<file path="config.mk">
export PLATFORM = asap7
export DESIGN_NAME = prog_loader
export DESIGN_NICKNAME = d
export VERILOG_FILES = /design/src/rtl/prog_loader.sv
export SDC_FILE = /design/constraint.sdc
export NUM_CORES = 1
export LEC_CHECK = 0
export BUFFER_PORTS_ARGS = -buffer_cell BUFx2_ASAP7_75t_R
export CORE_MARGIN = 3
export CORE_UTILIZATION = 25
export CORNER = WC
export CTS_CLUSTER_SIZE = 24
export DETAILED_ROUTE_END_ITERATION = 16
export SLEW_MARGIN = 5
export SYNTH_ARGS = -nofsm -noshare
export SYNTH_HDL_FRONTEND = slang
export SYNTH_SLANG_ARGS = --single-unit
</file>
<file path="constraint.sdc">
# times in ps, capacitances in fF
create_clock -name clk -period 630 [get_ports clk]
set_clock_uncertainty 20 [all_clocks]
set_input_delay 157.5 -clock clk [delete_from_list [all_inputs] [get_ports clk]]
set_output_delay 157.5 -clock clk [all_outputs]
set_load 10 [all_outputs]
</file>
<file path="src/rtl/prog_loader.sv">
// Framed byte-stream loader for the accumulator CPU's instruction/data memories.
// Frame: HEADER, COUNT, N DATA bytes, CHECK; holds the CPU off while a frame is open.
module prog_loader #(
  parameter int ADDR_W = 5,
  parameter int DATA_W = 8
) (
  input  logic              clk,
  input  logic              rst,
  input  logic              in_valid,
  input  logic [DATA_W-1:0] in_data,
  output logic              in_ready,
  input  logic              err_clr,
  output logic              mem_sel,
  output logic              mem_en,
  output logic              mem_we,
  output logic [ADDR_W-1:0] mem_addr,
  output logic [DATA_W-1:0] mem_din,
  output logic              cpu_hold,
  output logic              done,
  output logic              err,
  output logic [2:0]        state_dbg
);

  // Handshake: a byte moves on a rising edge where in_valid && in_ready are both
  // high; in_valid may rise or fall freely, in_ready depends only on the state.

  localparam int CNT_W = ADDR_W + 1;
  localparam logic [CNT_W-1:0] MAX_N = CNT_W'(2 ** ADDR_W);

  typedef enum logic [2:0] {
    S_IDLE  = 3'd0,
    S_COUNT = 3'd1,
    S_DATA  = 3'd2,
    S_CHECK = 3'd3,
    S_ERR   = 3'd4
  } state_t;

  state_t state, next_state;

  logic              xfer;
  logic              hdr_bad;
  logic              cnt_bad;
  logic              good_frame;
  logic [CNT_W-1:0]  cnt_n;
  logic [DATA_W-1:0] chk_sum;
  logic [ADDR_W-1:0] addr_q;
  logic [CNT_W-1:0]  remaining;
  logic [DATA_W-1:0] sum_q;
  logic              sel_q;
  logic              done_q;

  assign in_ready   = (state != S_ERR);
  assign xfer       = in_valid && in_ready;
  assign hdr_bad    = (in_data[DATA_W-2:ADDR_W] != '0);
  assign cnt_n      = in_data[ADDR_W:0];
  assign cnt_bad    = (in_data[DATA_W-1:ADDR_W+1] != '0) || (cnt_n == '0) || (cnt_n > MAX_N);
  assign chk_sum    = sum_q + in_data;
  assign good_frame = (state == S_CHECK) && xfer && (chk_sum == '0);

  assign cpu_hold  = (state != S_IDLE);
  assign err       = (state == S_ERR);
  assign done      = done_q;
  assign mem_sel   = sel_q;
  assign state_dbg = state;

  always_ff @(posedge clk or negedge rst) begin
    if (!rst) state <= S_IDLE;
    else      state <= next_state;
  end

  always_comb begin
    next_state = state;
    case (state)
      S_IDLE:  if (xfer) next_state = hdr_bad ? S_ERR : S_COUNT;
      S_COUNT: if (xfer) next_state = cnt_bad ? S_ERR : S_DATA;
      S_DATA:  if (xfer && remaining == CNT_W'(1)) next_state = S_CHECK;
      S_CHECK: if (xfer) next_state = (chk_sum == '0) ? S_IDLE : S_ERR;
      S_ERR:   if (err_clr) next_state = S_IDLE;
      default: next_state = S_IDLE;
    endcase
  end

  // Write port is registered: a DATA byte taken at edge k is written by MEM at edge k+1.
  always_ff @(posedge clk or negedge rst) begin
    if (!rst) begin
      sel_q     <= 1'b0;
      addr_q    <= '0;
      remaining <= '0;
      sum_q     <= '0;
      mem_en    <= 1'b0;
      mem_we    <= 1'b0;
      mem_addr  <= '0;
      mem_din   <= '0;
      done_q    <= 1'b0;
    end else begin
      mem_en <= 1'b0;
      mem_we <= 1'b0;
      done_q <= good_frame;
      case (state)
        S_IDLE: if (xfer && !hdr_bad) begin
          sel_q  <= in_data[DATA_W-1];
          addr_q <= in_data[ADDR_W-1:0];
        end
        S_COUNT: if (xfer && !cnt_bad) begin
          remaining <= cnt_n;
          sum_q     <= '0;
        end
        S_DATA: if (xfer) begin
          mem_en    <= 1'b1;
          mem_we    <= 1'b1;
          mem_addr  <= addr_q;
          mem_din   <= in_data;
          addr_q    <= addr_q + ADDR_W'(1);
          remaining <= remaining - CNT_W'(1);
          sum_q     <= chk_sum;
        end
        default: ;
      endcase
    end
  end

endmodule

</file>
==> summary.md, run 1 <==
| Metric | Value |
|---|---|
| Seq cells post-synth | `38` |
| Hold_buf cts | `0` |
| I/O Pins | `35` |
| CTS Buf Count | `5` |
| Cells after Synth | `around 280` |
| Slew margin rel. | `around 30%` |
| GRT Resource Usage Total | `under 10%` |
| YS warnings | `1` |
| Leakage power | `slightly below 400 nW` |
| Slowest cell on crit path | `DFFASRHQNx1` |
| Post-CTS repair timing setup buffer count | `0` |
| Routed vias | `2797` |
| GR peak layer | `M2` |
| Die area | `approximately 330 sq um` |
| CP delay by family, top | `flip-flops` |
| Final wirelength | `slightly below 900 microns` |
| Core Rows | `44` |
| Core Region | `145 sq um` |
| Max Fclk | `between 1.5 and 2 GHz` |
| Total grt overflow | `0` |
| Antenna diodes | `0` |
| DRC violations left | `0` |
| Sink Count | `38` |
| Max-Cap Viols | `0` |
| Arr. time, crit path | `roughly 400 ps` |
| DR iter-0 viols | `70` |
| Total power | `0.378 mW` |
| Crit. End Element | `output port` |
| GR Util M2 | `between 7 and 8%` |
| Peak VDD IR | `around 1.4 mV` |
| M3 Usage GRT | `under 10%` |
| Largest net degree at the start of global routing | `33` |
| Syn Area/Cell | `between 0.1 and 0.15 sq um` |
| Ys async rst share | `100%` |
| Ratio of cells with drive above 1 in the final layout | `a little under a third` |
| Yosys cell types | `39` |
| Initial Util | `25.9%` |
| First drt pass iteration count | `4` |
| Routed length per placed instance | `2.02 microns` |
| Final HPWL DP | `between 600 and 700 microns` |
| Skew-Pair Late Insertion Delay | `a little over 80 ps` |
| Synthesized area | `approximately 38 sq um` |
| M2 Routed Length | `379 microns` |
| Top_reg_cell synth | `DFFASRHQNx1` |
| Final clock period utilization by the worst path | `91.8%` |
| CP bufs+invs | `3` |
| Final nets | `~360` |
| First-pass GRT wire length | `~1400 microns` |
| Gpl congestion | `about 0.55` |
| M4 routed WL | `about 84 microns` |
| Port bufs | `34` |
| Min-delay worst type | `flop to flop` |
| Crit start category | `flop` |
| WL M3 | `~380 microns` |
| Die X-Extent | `roughly 18 microns` |
| Die Span Y | `around 18 microns` |
| Worst Path Required | `453 ps` |
| Number of hold violations in the final report | `0` |
| Endpoints failing setup | `0` |
| Clock Tree Root | `BUFx4` |
| CP Class | `flop to output port` |
| Slowest stage delay, CP | `136 ps` |
| Antenna-violating nets left | `0` |
| Minimum clock period | `approximately 580 ps` |
| RSZ-0062 raised after global routing | `false` |
| CTS H-tree lvls | `2` |
| R2r setup slk | `114 ps` |
| Number of global-route vias before repair | `approximately 2500` |
| Power Density | `about 8600 nW/um^2` |
| Syn-to-layout area delta | `17.3%` |
| CTS tree | `done` |
| Tightest Pin Transition | `roughly 220 ps` |
| M4 Resource Use GR | `under 10%` |
| Vias/cell | `approximately 6.5` |
| Sequential share of the synthesized area | `about two fifths` |
| Crit-path cells | `INVx2 -> OR3x1 -> INVx1 -> BUFx2` |
| Status | `complete, no violations` |
| Post-CTS sizing | `0` |
| Worst-path clk slew | `between 30 and 40 ps` |
| Clock buffer depth | `2` |
| Worst-path fanout max | `8` |
| Setup total negative slack | `0 ps` |
| Final count of pins violating max slew | `0` |
## area by class of cell
cell class | count | area (sq um)
fillers | 682 | 101
multi-input cells | 177 | 19.5
flip-flops and latches | 38 | 14.4
repair buffers | 41 | 3.06
well taps | 88 | 2.57
inverters | 41 | 1.82
tie cells | 38 | 1.66
clock buffers | 7 | 0.919
## layer usage
metal  up-vias  part of all wire (%)
M1        1044                     -
M2        1543                    44
M3         184                    44
M4          26                   9.7
M5           0                   2.8
M6           0                     0
M7           -                     0
## power by group
part           leakage, nW  internal (mW)  switching [mW]  total, mW
clock                 16.7         0.0216          0.0184     0.0400
combinational          297         0.0893           0.136      0.225
sequential            84.3         0.0890          0.0230      0.112
total                  398          0.200           0.177      0.378
## path summary, 6_finish.rpt
check,cells after the start,endpoint,startpoint
setup / recovery,4,err,state_dbg[0]
hold / removal,1,sum_q[7],sum_q[7]
setup reg to reg,9,done,sum_q[0]
hold reg to reg,1,sum_q[7],sum_q[7]
max in group asynchronous,2,mem_din[0],rst
min in group asynchronous,1,sum_q[5],rst
## state kept, by name (all words and copies together), names as in the netlist
signal     flops
remaining      6
mem_addr       5
mem_din        8
addr_q         5
sum_q          8
done           1
mem_we         1
state_dbg      3
mem_sel        1
## cells by family (layout without fill, tap and decap cells)
group	Yosys count	after routing	synth area share [%]
flops	38	38	38.4
compound gates	91	91	26.7
fa+ha+maj	4	4	1.59
xor+xnor	16	16	6.84
other cells	1	38	0.117
buf+inv	62	89	9.37
simple gates	66	66	17.0
## synth_stat cells, drive strengths merged, types with 3 or more instances
cell type,n,area [sq um]
OR3,7,0.612
AO221,3,0.437
AO21,39,3.41
AND4,5,0.510
AND3,22,2.06
OR2,3,0.262
XOR2,4,0.642
NOR3,3,0.481
NOR2,4,0.350
NAND2,6,0.525
INV,41,1.82
OAI21,6,0.700
AOI21,7,0.816
OA21,13,1.33
XNOR2,12,1.92
OAI22,5,0.729
MAJ,3,0.394
AND2,10,0.875
DFFASRHQN,38,14.4
AO32,6,0.700
OR4,3,0.306
OA211,3,0.350
BUF,21,1.69
AO22,4,0.525
## metrics by stage
| step | instances | cell area [sq um] | worst slack [ps] | hold WS, ps | util (%) |
|---|---|---|---|---|---|
| 2_1_floorplan | 315 | 39.1 | 67.3 | 64.8 | - |
| 3_3_place_gp | 423 | 43.1 | 59.9 | 71.2 | 29.7 |
| 3_5_place_dp | 423 | 43.1 | 54.7 | 69.9 | 29.7 |
| 4_1_cts | 430 | 44.0 | 53.5 | 71.3 | 30.3 |
| 5_1_grt | 430 | 44.0 | 39.4 | 73.2 | 30.3 |
| 6_report | 430 | 44.0 | 51.6 | 69.7 | 30.3 |
## placed cells by master, fill, tap and decap left out, drive strengths merged, types with 4 or more instances in the layout
cell type,Yosys,routed
XOR2,4,4
AND4,5,5
NAND2,6,6
AOI21,7,7
AO22,4,4
AND2,10,10
OR3,7,7
XNOR2,12,12
AND3,22,22
OAI22,5,5
INV,41,41
BUF,21,48
TIEHI,1,38
OA21,13,13
NOR2,4,4
OAI21,6,6
AO21,39,39
DFFASRHQN,38,38
AO32,6,6
Note: power is estimated with default switching activity, not from simulation.
==> inputs of run 2 (changes only) <==
--- a/config.mk
+++ b/config.mk
@@ -11,7 +11,9 @@
 export CORNER = WC
 export CTS_CLUSTER_SIZE = 24
 export DETAILED_ROUTE_END_ITERATION = 16
+export SETUP_SLACK_MARGIN = 40.0
 export SLEW_MARGIN = 5
 export SYNTH_ARGS = -nofsm -noshare
 export SYNTH_HDL_FRONTEND = slang
 export SYNTH_SLANG_ARGS = --single-unit
+export TNS_END_PERCENT = 30
==> constraint.sdc (replaced) <==
# times in ps, capacitances in fF
create_clock -name clk -period 640 [get_ports clk]
set_clock_uncertainty 20 [all_clocks]
set_input_delay 160 -clock clk [delete_from_list [all_inputs] [get_ports clk]]
set_output_delay 160 -clock clk [all_outputs]
set_load 10 [all_outputs]
==> run 2 against run 1 <==
Against the previous run:
- combinational power about the same
- wire length up 0.58%
- critical endpoint unchanged
- sequential share of layout area up 0.20 points
==> summary.md, run 2 (synthesized netlist as in run 1, its figures left out) <==
| Metric | Value |
|---|---|
| Ratio of cells with drive above 1 in the final layout | `30.1% (unchanged)` |
| Flop pwr share | `30.3% (+0.6 points)` |
| Port bufs | `34 (unchanged)` |
| Clock buffer depth | `2 (unchanged)` |
| Pint | `0.189 mW (-5.5%)` |
| First drt pass iteration count | `4 (unchanged)` |
| GRT Resource Usage Total | `3.16% (+0.065 points)` |
| Final nets | `355 (unchanged)` |
| Tightest Pin Transition | `224 ps (+1.98 ps)` |
| Post-CTS sizing | `0 (unchanged)` |
| Minimum clock period | `576 ps` |
| Hold path depth | `1 (unchanged)` |
| RSZ-0062 raised after global routing | `false` |
| Final count of pins violating max slew | `0 (unchanged)` |
| Max-Cap Viols | `0 (unchanged)` |
| Post-Place Worst Slack | `62.6 ps (+7.95 ps)` |
| M2 Routed Length | `379 microns (unchanged)` |
| First-pass GRT wire length | `1380 microns (+2.0%)` |
| Number of hold violations in the final report | `0 (unchanged)` |
| Sw Ratio | `47.8% (+0.83 points)` |
| DR iter-0 viols | `93 (+33%)` |
| Slew margin rel. | `30.1% (-0.62 points)` |
| Skew-Pair Late Insertion Delay | `80 ps (about the same)` |
| CTS tree | `done` |
| CP Class | `flop to output port` |
| Hold Crit Start | `sum_q[7]` |
| Comb power frac | `61.2% (+1.5 points)` |
| Reg-to-Reg Start | `sum_q[0]` |
| Slowest stage delay, CP | `133 ps (-3 ps)` |
| Peak VDD IR | `1.17 mV (-19%)` |
| Worst-path fanout max | `8 (unchanged)` |
| Post-CTS repair timing setup buffer count | `0 (unchanged)` |
| Antenna diodes | `0 (unchanged)` |
| Hold_buf cts | `0 (unchanged)` |
| Sink Count | `38 (unchanged)` |
| Final clock period utilization by the worst path | `90.0%` |
| Leakage power | `391 nW (-1.7%)` |
| R2r setup slk | `121 ps (+7 ps)` |
| Final HPWL DP | `665 microns (-0.85%)` |
| Min-delay worst type | `flop to flop` |
| Clock Tree Root | `BUFx4` |
| I/O Pins | `35 (unchanged)` |
| Core Region | `145 sq um (unchanged)` |
| CTS Buf Count | `5 (unchanged)` |
| Die area | `333 sq um (unchanged)` |
| Sw power | `0.173 mW (-2.3%)` |
| Vias/cell | `6.47 (-0.54%)` |
| Status | `complete, no violations` |
| Power Density | `8290 nW/um^2 (-3.4%)` |
| Die Span Y | `18.2 microns (unchanged)` |
| Final wirelength | `874 microns (+0.58%)` |
| DRC violations left | `0 (unchanged)` |
| Crit-path cells | `INVx2 -> OR3x1 -> INVx1 -> BUFx2` |
| Die X-Extent | `18.2 microns (unchanged)` |
| Setup crit start | `state_dbg[0]` |
| Number of global-route vias before repair | `2521 (+0.44%)` |
| Hold WS | `72.9 ps (+3.19 ps)` |
| Crit. End Element | `output port` |
| Core Rows | `44 (unchanged)` |
| Worst-path clk slew | `33 ps (about the same)` |
| Arr. time, crit path | `396 ps (-5 ps)` |
| Top flop regs | `mem_din: 8 flops, sum_q: 8 flops, remaining: 6 flops` |
| Fin worst setup slack | `64.2 ps (+12.6 ps)` |
| M4 routed WL | `90 microns (+7.1%)` |
| Setup total negative slack | `0 ps (unchanged)` |
| Initial Util | `25.9% (unchanged)` |
| CTS H-tree lvls | `2 (unchanged)` |
| Leading cell type in the layout, fill and taps excluded | `BUFx2` |
| Total grt overflow | `0 (unchanged)` |
| Gpl congestion | `0.535 (-2.2%)` |
| Antenna-violating nets left | `0 (unchanged)` |
| Endpoints failing setup | `0 (unchanged)` |
| Syn-to-layout area delta | `16.6%` |
| Worst Path Required | `460 ps (+8 ps)` |
| Final Util | `30.1% (-0.18 points)` |
| Slowest cell on crit path | `DFFASRHQNx1` |
| Routed vias | `2782 (-0.54%)` |
| Cell depth of the worst flop-to-flop path | `8 (-1)` |
| Routed length per placed instance | `2.03 microns (+0.58%)` |
| Max Fclk | `1.74 GHz` |
| Crit start category | `flop` |
| Most frequent cells in the layout | `42 x BUFx2, 39 x INVx1, 39 x AO21x1, 38 x DFFASRHQNx1, 38 x TIEHIx1` |
| WL M3 | `381 microns (-0.26%)` |
| Clk pwr share | `8.4% (-2.2 points)` |
| Largest net degree at the start of global routing | `32 (-3.0%)` |
[run 2: cell count changes in the layout (fill, tap and decap cells not counted)]
cell    before  now
BUFx2       40   42
BUFx10       2    0
[run 2: stage by stage]
stage          std cells  total power, mW  cell area, sq um
2_1_floorplan        315            0.304              39.1
3_5_place_dp         423            0.334              43.1
6_report             430            0.363              43.7
4_1_cts              430            0.365              43.7
3_3_place_gp         423            0.333              43.1
5_1_grt              430            0.378              43.7
[run 2: power by group through the flow]
stage	clock network (mW)	registers, mW	logic, mW
after floorplan	0	0.105	0.199
after global placement	0	0.111	0.222
after detailed placement	0	0.111	0.223
after CTS	0.0313	0.110	0.224
after global routing	0.0331	0.112	0.233
final	0.0306	0.110	0.222
[run 2: routing by layer]
layer	GRT usage, %	part of all wire [%]	vias up
M6	0	0	0
M3	5.63	44	160
M1	-	-	1044
M4	1.50	10	20
M2	7.54	43	1558
M7	0	0	-
M5	0.707	2.5	0
[run 2: path summary, 6_finish.rpt]
path                              end
min reg2reg                  sum_q[7]
max in group asynchronous  mem_din[1]
min in group asynchronous        done
max reg2reg                      done
min                          sum_q[7]
max                               err
[run 2: layout make-up]
| type | count | area, sq um |
|---|---|---|
| Fill cell | 682 | 101 |
| Multi-Input combinational cell | 177 | 19.5 |
| Sequential cell | 38 | 14.4 |
| Timing Repair Buffer | 41 | 3.06 |
| Tap cell | 88 | 2.57 |
| Inverter | 41 | 1.82 |
| Tie cell | 38 | 1.66 |
| Clock buffer | 7 | 0.656 |
[run 2: critical path, delay by kind of cell (launching register included)]
| kind | cells | cell delay [ps] |
|---|---|---|
| flops | 1 | 133 |
| buf+inv | 3 | 118 |
| simple gates | 1 | 62 |
==> inputs of run 3 (changes only) <==
--- a/config.mk
+++ b/config.mk
@@ -7,10 +7,11 @@
 export LEC_CHECK = 0
 export BUFFER_PORTS_ARGS = -buffer_cell BUFx2_ASAP7_75t_R
 export CORE_MARGIN = 3
-export CORE_UTILIZATION = 25
+export CORE_UTILIZATION = 45
 export CORNER = WC
 export CTS_CLUSTER_SIZE = 24
 export DETAILED_ROUTE_END_ITERATION = 16
+export PLACE_DENSITY = 0.66
 export SETUP_SLACK_MARGIN = 40.0
 export SLEW_MARGIN = 5
 export SYNTH_ARGS = -nofsm -noshare
==> run 3 against run 2 <==
Against the previous run:
- core utilization is 25 points higher
- maximum frequency is 0.59% lower
- design area is 1.6% lower
- count of clock-buffer cells in the layout is 1 lower
- die area is 31% lower
- sequential power hardly changed
- global-route usage is 1.2 points higher
- hold slack worse by 2.5 ps
- setup slack worse by 3.4 ps
- via count is 0.54% higher
- register-to-register slack better by 2 ps
- critical path depth stayed put
==> summary.md, run 3 (synthesized netlist as in run 1, its figures left out) <==
| Metric | Value |
|---|---|
| Number of global-route vias before repair | `2485 (-1.4%)` |
| Hold WS | `70.4 ps (-2.47 ps)` |
| Clock buffer depth | `2 (unchanged)` |
| Arr. time, crit path | `399 ps (+3 ps)` |
| M2 Routed Length | `332 microns (-12%)` |
| Clock Tree Root | `BUFx2` |
| Min-delay worst type | `flop to flop` |
| First drt pass iteration count | `4 (unchanged)` |
| Post-CTS repair timing setup buffer count | `0 (unchanged)` |
| Tightest Pin Transition | `257 ps (+33.1 ps)` |
| Minimum clock period | `579 ps (+3.43 ps)` |
| Antenna-violating nets left | `0 (unchanged)` |
| M4 routed WL | `85 microns (-5.6%)` |
| Top flop regs | `mem_din: 8 flops, sum_q: 8 flops, remaining: 6 flops` |
| Core Region | `78.4 sq um (-46%)` |
| Final count of pins violating max slew | `0 (unchanged)` |
| Final clock period utilization by the worst path | `90.5% (+0.54 points)` |
| Routed length per placed instance | `1.99 microns (-2.1%)` |
| Sink Count | `38 (unchanged)` |
| Worst-path fanout max | `7 (-1)` |
| Peak VDD IR | `2.80 mV (+140%)` |
| Final nets | `355 (unchanged)` |
| Die area | `229 sq um (-31%)` |
| Crit-path cells | `INVx2 -> OR3x1 -> INVx1 -> BUFx2` |
| Port bufs | `34 (unchanged)` |
| Skew-Pair Late Insertion Delay | `82 ps (+2 ps)` |
| Power Density | `8430 nW/um^2 (+1.6%)` |
| Leakage power | `389 nW (-0.62%)` |
| Die Span Y | `15.1 microns (-17%)` |
| Placed instance count | `397 (-6.1%)` |
| Status | `complete, no violations` |
| Initial Util | `47.8% (+22 points)` |
| CTS Buf Count | `5 (unchanged)` |
| Routed vias | `2797 (+0.54%)` |
| Fillers | `465 (-32%)` |
| Most frequent cells in the layout | `44 x BUFx2, 39 x INVx1, 39 x AO21x1, 38 x DFFASRHQNx1, 38 x TIEHIx1` |
| Crit start category | `flop` |
| I/O Pins | `35 (unchanged)` |
| Gpl congestion | `0.536 (+0.17%)` |
| Core Rows | `32 (-27%)` |
| CTS H-tree lvls | `2 (unchanged)` |
| RSZ-0062 raised after global routing | `false` |
| Setup total negative slack | `0 ps (unchanged)` |
| Syn-to-layout area delta | `14.7%` |
| Worst-path clk slew | `56 ps (+23 ps)` |
| Crit. End Element | `output port` |
| Largest net degree at the start of global routing | `39 (+22%)` |
| Slowest stage delay, CP | `136 ps (+2 ps)` |
| Post-CTS sizing | `0 (unchanged)` |
| Slew margin rel. | `19.7% (-10 points)` |
| WL M3 | `374 microns (-1.8%)` |
| Ratio of cells with drive above 1 in the final layout | `30.3% (+0.20 points)` |
| CP Class | `flop to output port` |
| Leading cell type in the layout, fill and taps excluded | `BUFx2` |
| Final HPWL DP | `616 microns (-7.3%)` |
| Max-Cap Viols | `0 (unchanged)` |
| DRC violations left | `0 (unchanged)` |
| Total grt overflow | `0 (unchanged)` |
| Max Fclk | `1.73 GHz (-0.59%)` |
| Slowest cell on crit path | `DFFASRHQNx1` |
| GRT Resource Usage Total | `4.36% (+1.2 points)` |
| Final wirelength | `810 microns (-7.3%)` |
| Number of hold violations in the final report | `0 (unchanged)` |
| Antenna diodes | `0 (unchanged)` |
| Endpoints failing setup | `0 (unchanged)` |
| Highest metal used | `M5` |
| DR iter-0 viols | `36 (-61%)` |
| CTS tree | `done` |
| Final Non-Filler Cells | `407 (-5.3%)` |
| Worst Path Required | `460 ps (about the same)` |
| Hold_buf cts | `0 (unchanged)` |
| First-pass GRT wire length | `1300 microns (-5.4%)` |
| Die X-Extent | `15.1 microns (-17%)` |
| Vias/cell | `6.87 (+6.2%)` |
[run 3: final cells by class]
cell class | instances | area [sq um] | area share [%]
clock buffer | 6 | 0.539 | 1.25
clock inverter | 2 | 0.146 | 0.339
inverter | 41 | 1.82 | 4.24
multi-input combinational | 177 | 19.5 | 45.4
sequential | 38 | 14.4 | 33.5
tap | 64 | 1.87 | 4.34
tie | 38 | 1.66 | 3.87
timing repair buffer | 41 | 3.02 | 7.02
[run 3: final timing paths]
kind / from / end / slack, ps / cells past startpoint
max: state_dbg[1] / err / 61 / 4
min: sum_q[7] / sum_q[7] / 70 / 1
max reg2reg: sum_q[0] / done / 123 / 8
min reg2reg: sum_q[7] / sum_q[7] / 70 / 1
max in group asynchronous: rst / sum_q[7] / 440 / 1
min in group asynchronous: rst / mem_din[3] / 101 / 1
[run 3: metal layers]
layer / vias up / global-route usage, %
M7: - / 0
M6: 0 / 0
M5: 0 / 0.976
M4: 24 / 1.72
M3: 163 / 8.15
M2: 1565 / 10.3
M1: 1045 / -
[run 3: critical path, delay by kind of cell, from the launching register on]
family	cells	cell delay, ps
and+or+nand+nor	1	63
DFF	1	136
buffers and inverters	3	118
[run 3: through the flow]
step           power, mW  util [%]  setup WS (ps)  instance area [sq um]
2_1_floorplan      0.304         -           74.8                   39.1
5_1_grt            0.378      54.9           41.4                   43.0
6_report           0.362      54.9           60.8                   43.0
3_5_place_dp       0.333      53.8           49.0                   42.2
4_1_cts            0.363      54.7           53.9                   42.9
3_3_place_gp       0.332      53.8           53.1                   42.2
[run 3: power breakdown]
group          switching [mW]  total (mW)  leakage [nW]  internal (mW)
clock                  0.0192      0.0307          10.1         0.0115
combinational           0.133       0.222           294         0.0887
sequential             0.0220       0.109          84.3         0.0874
total                   0.174       0.362           389          0.188
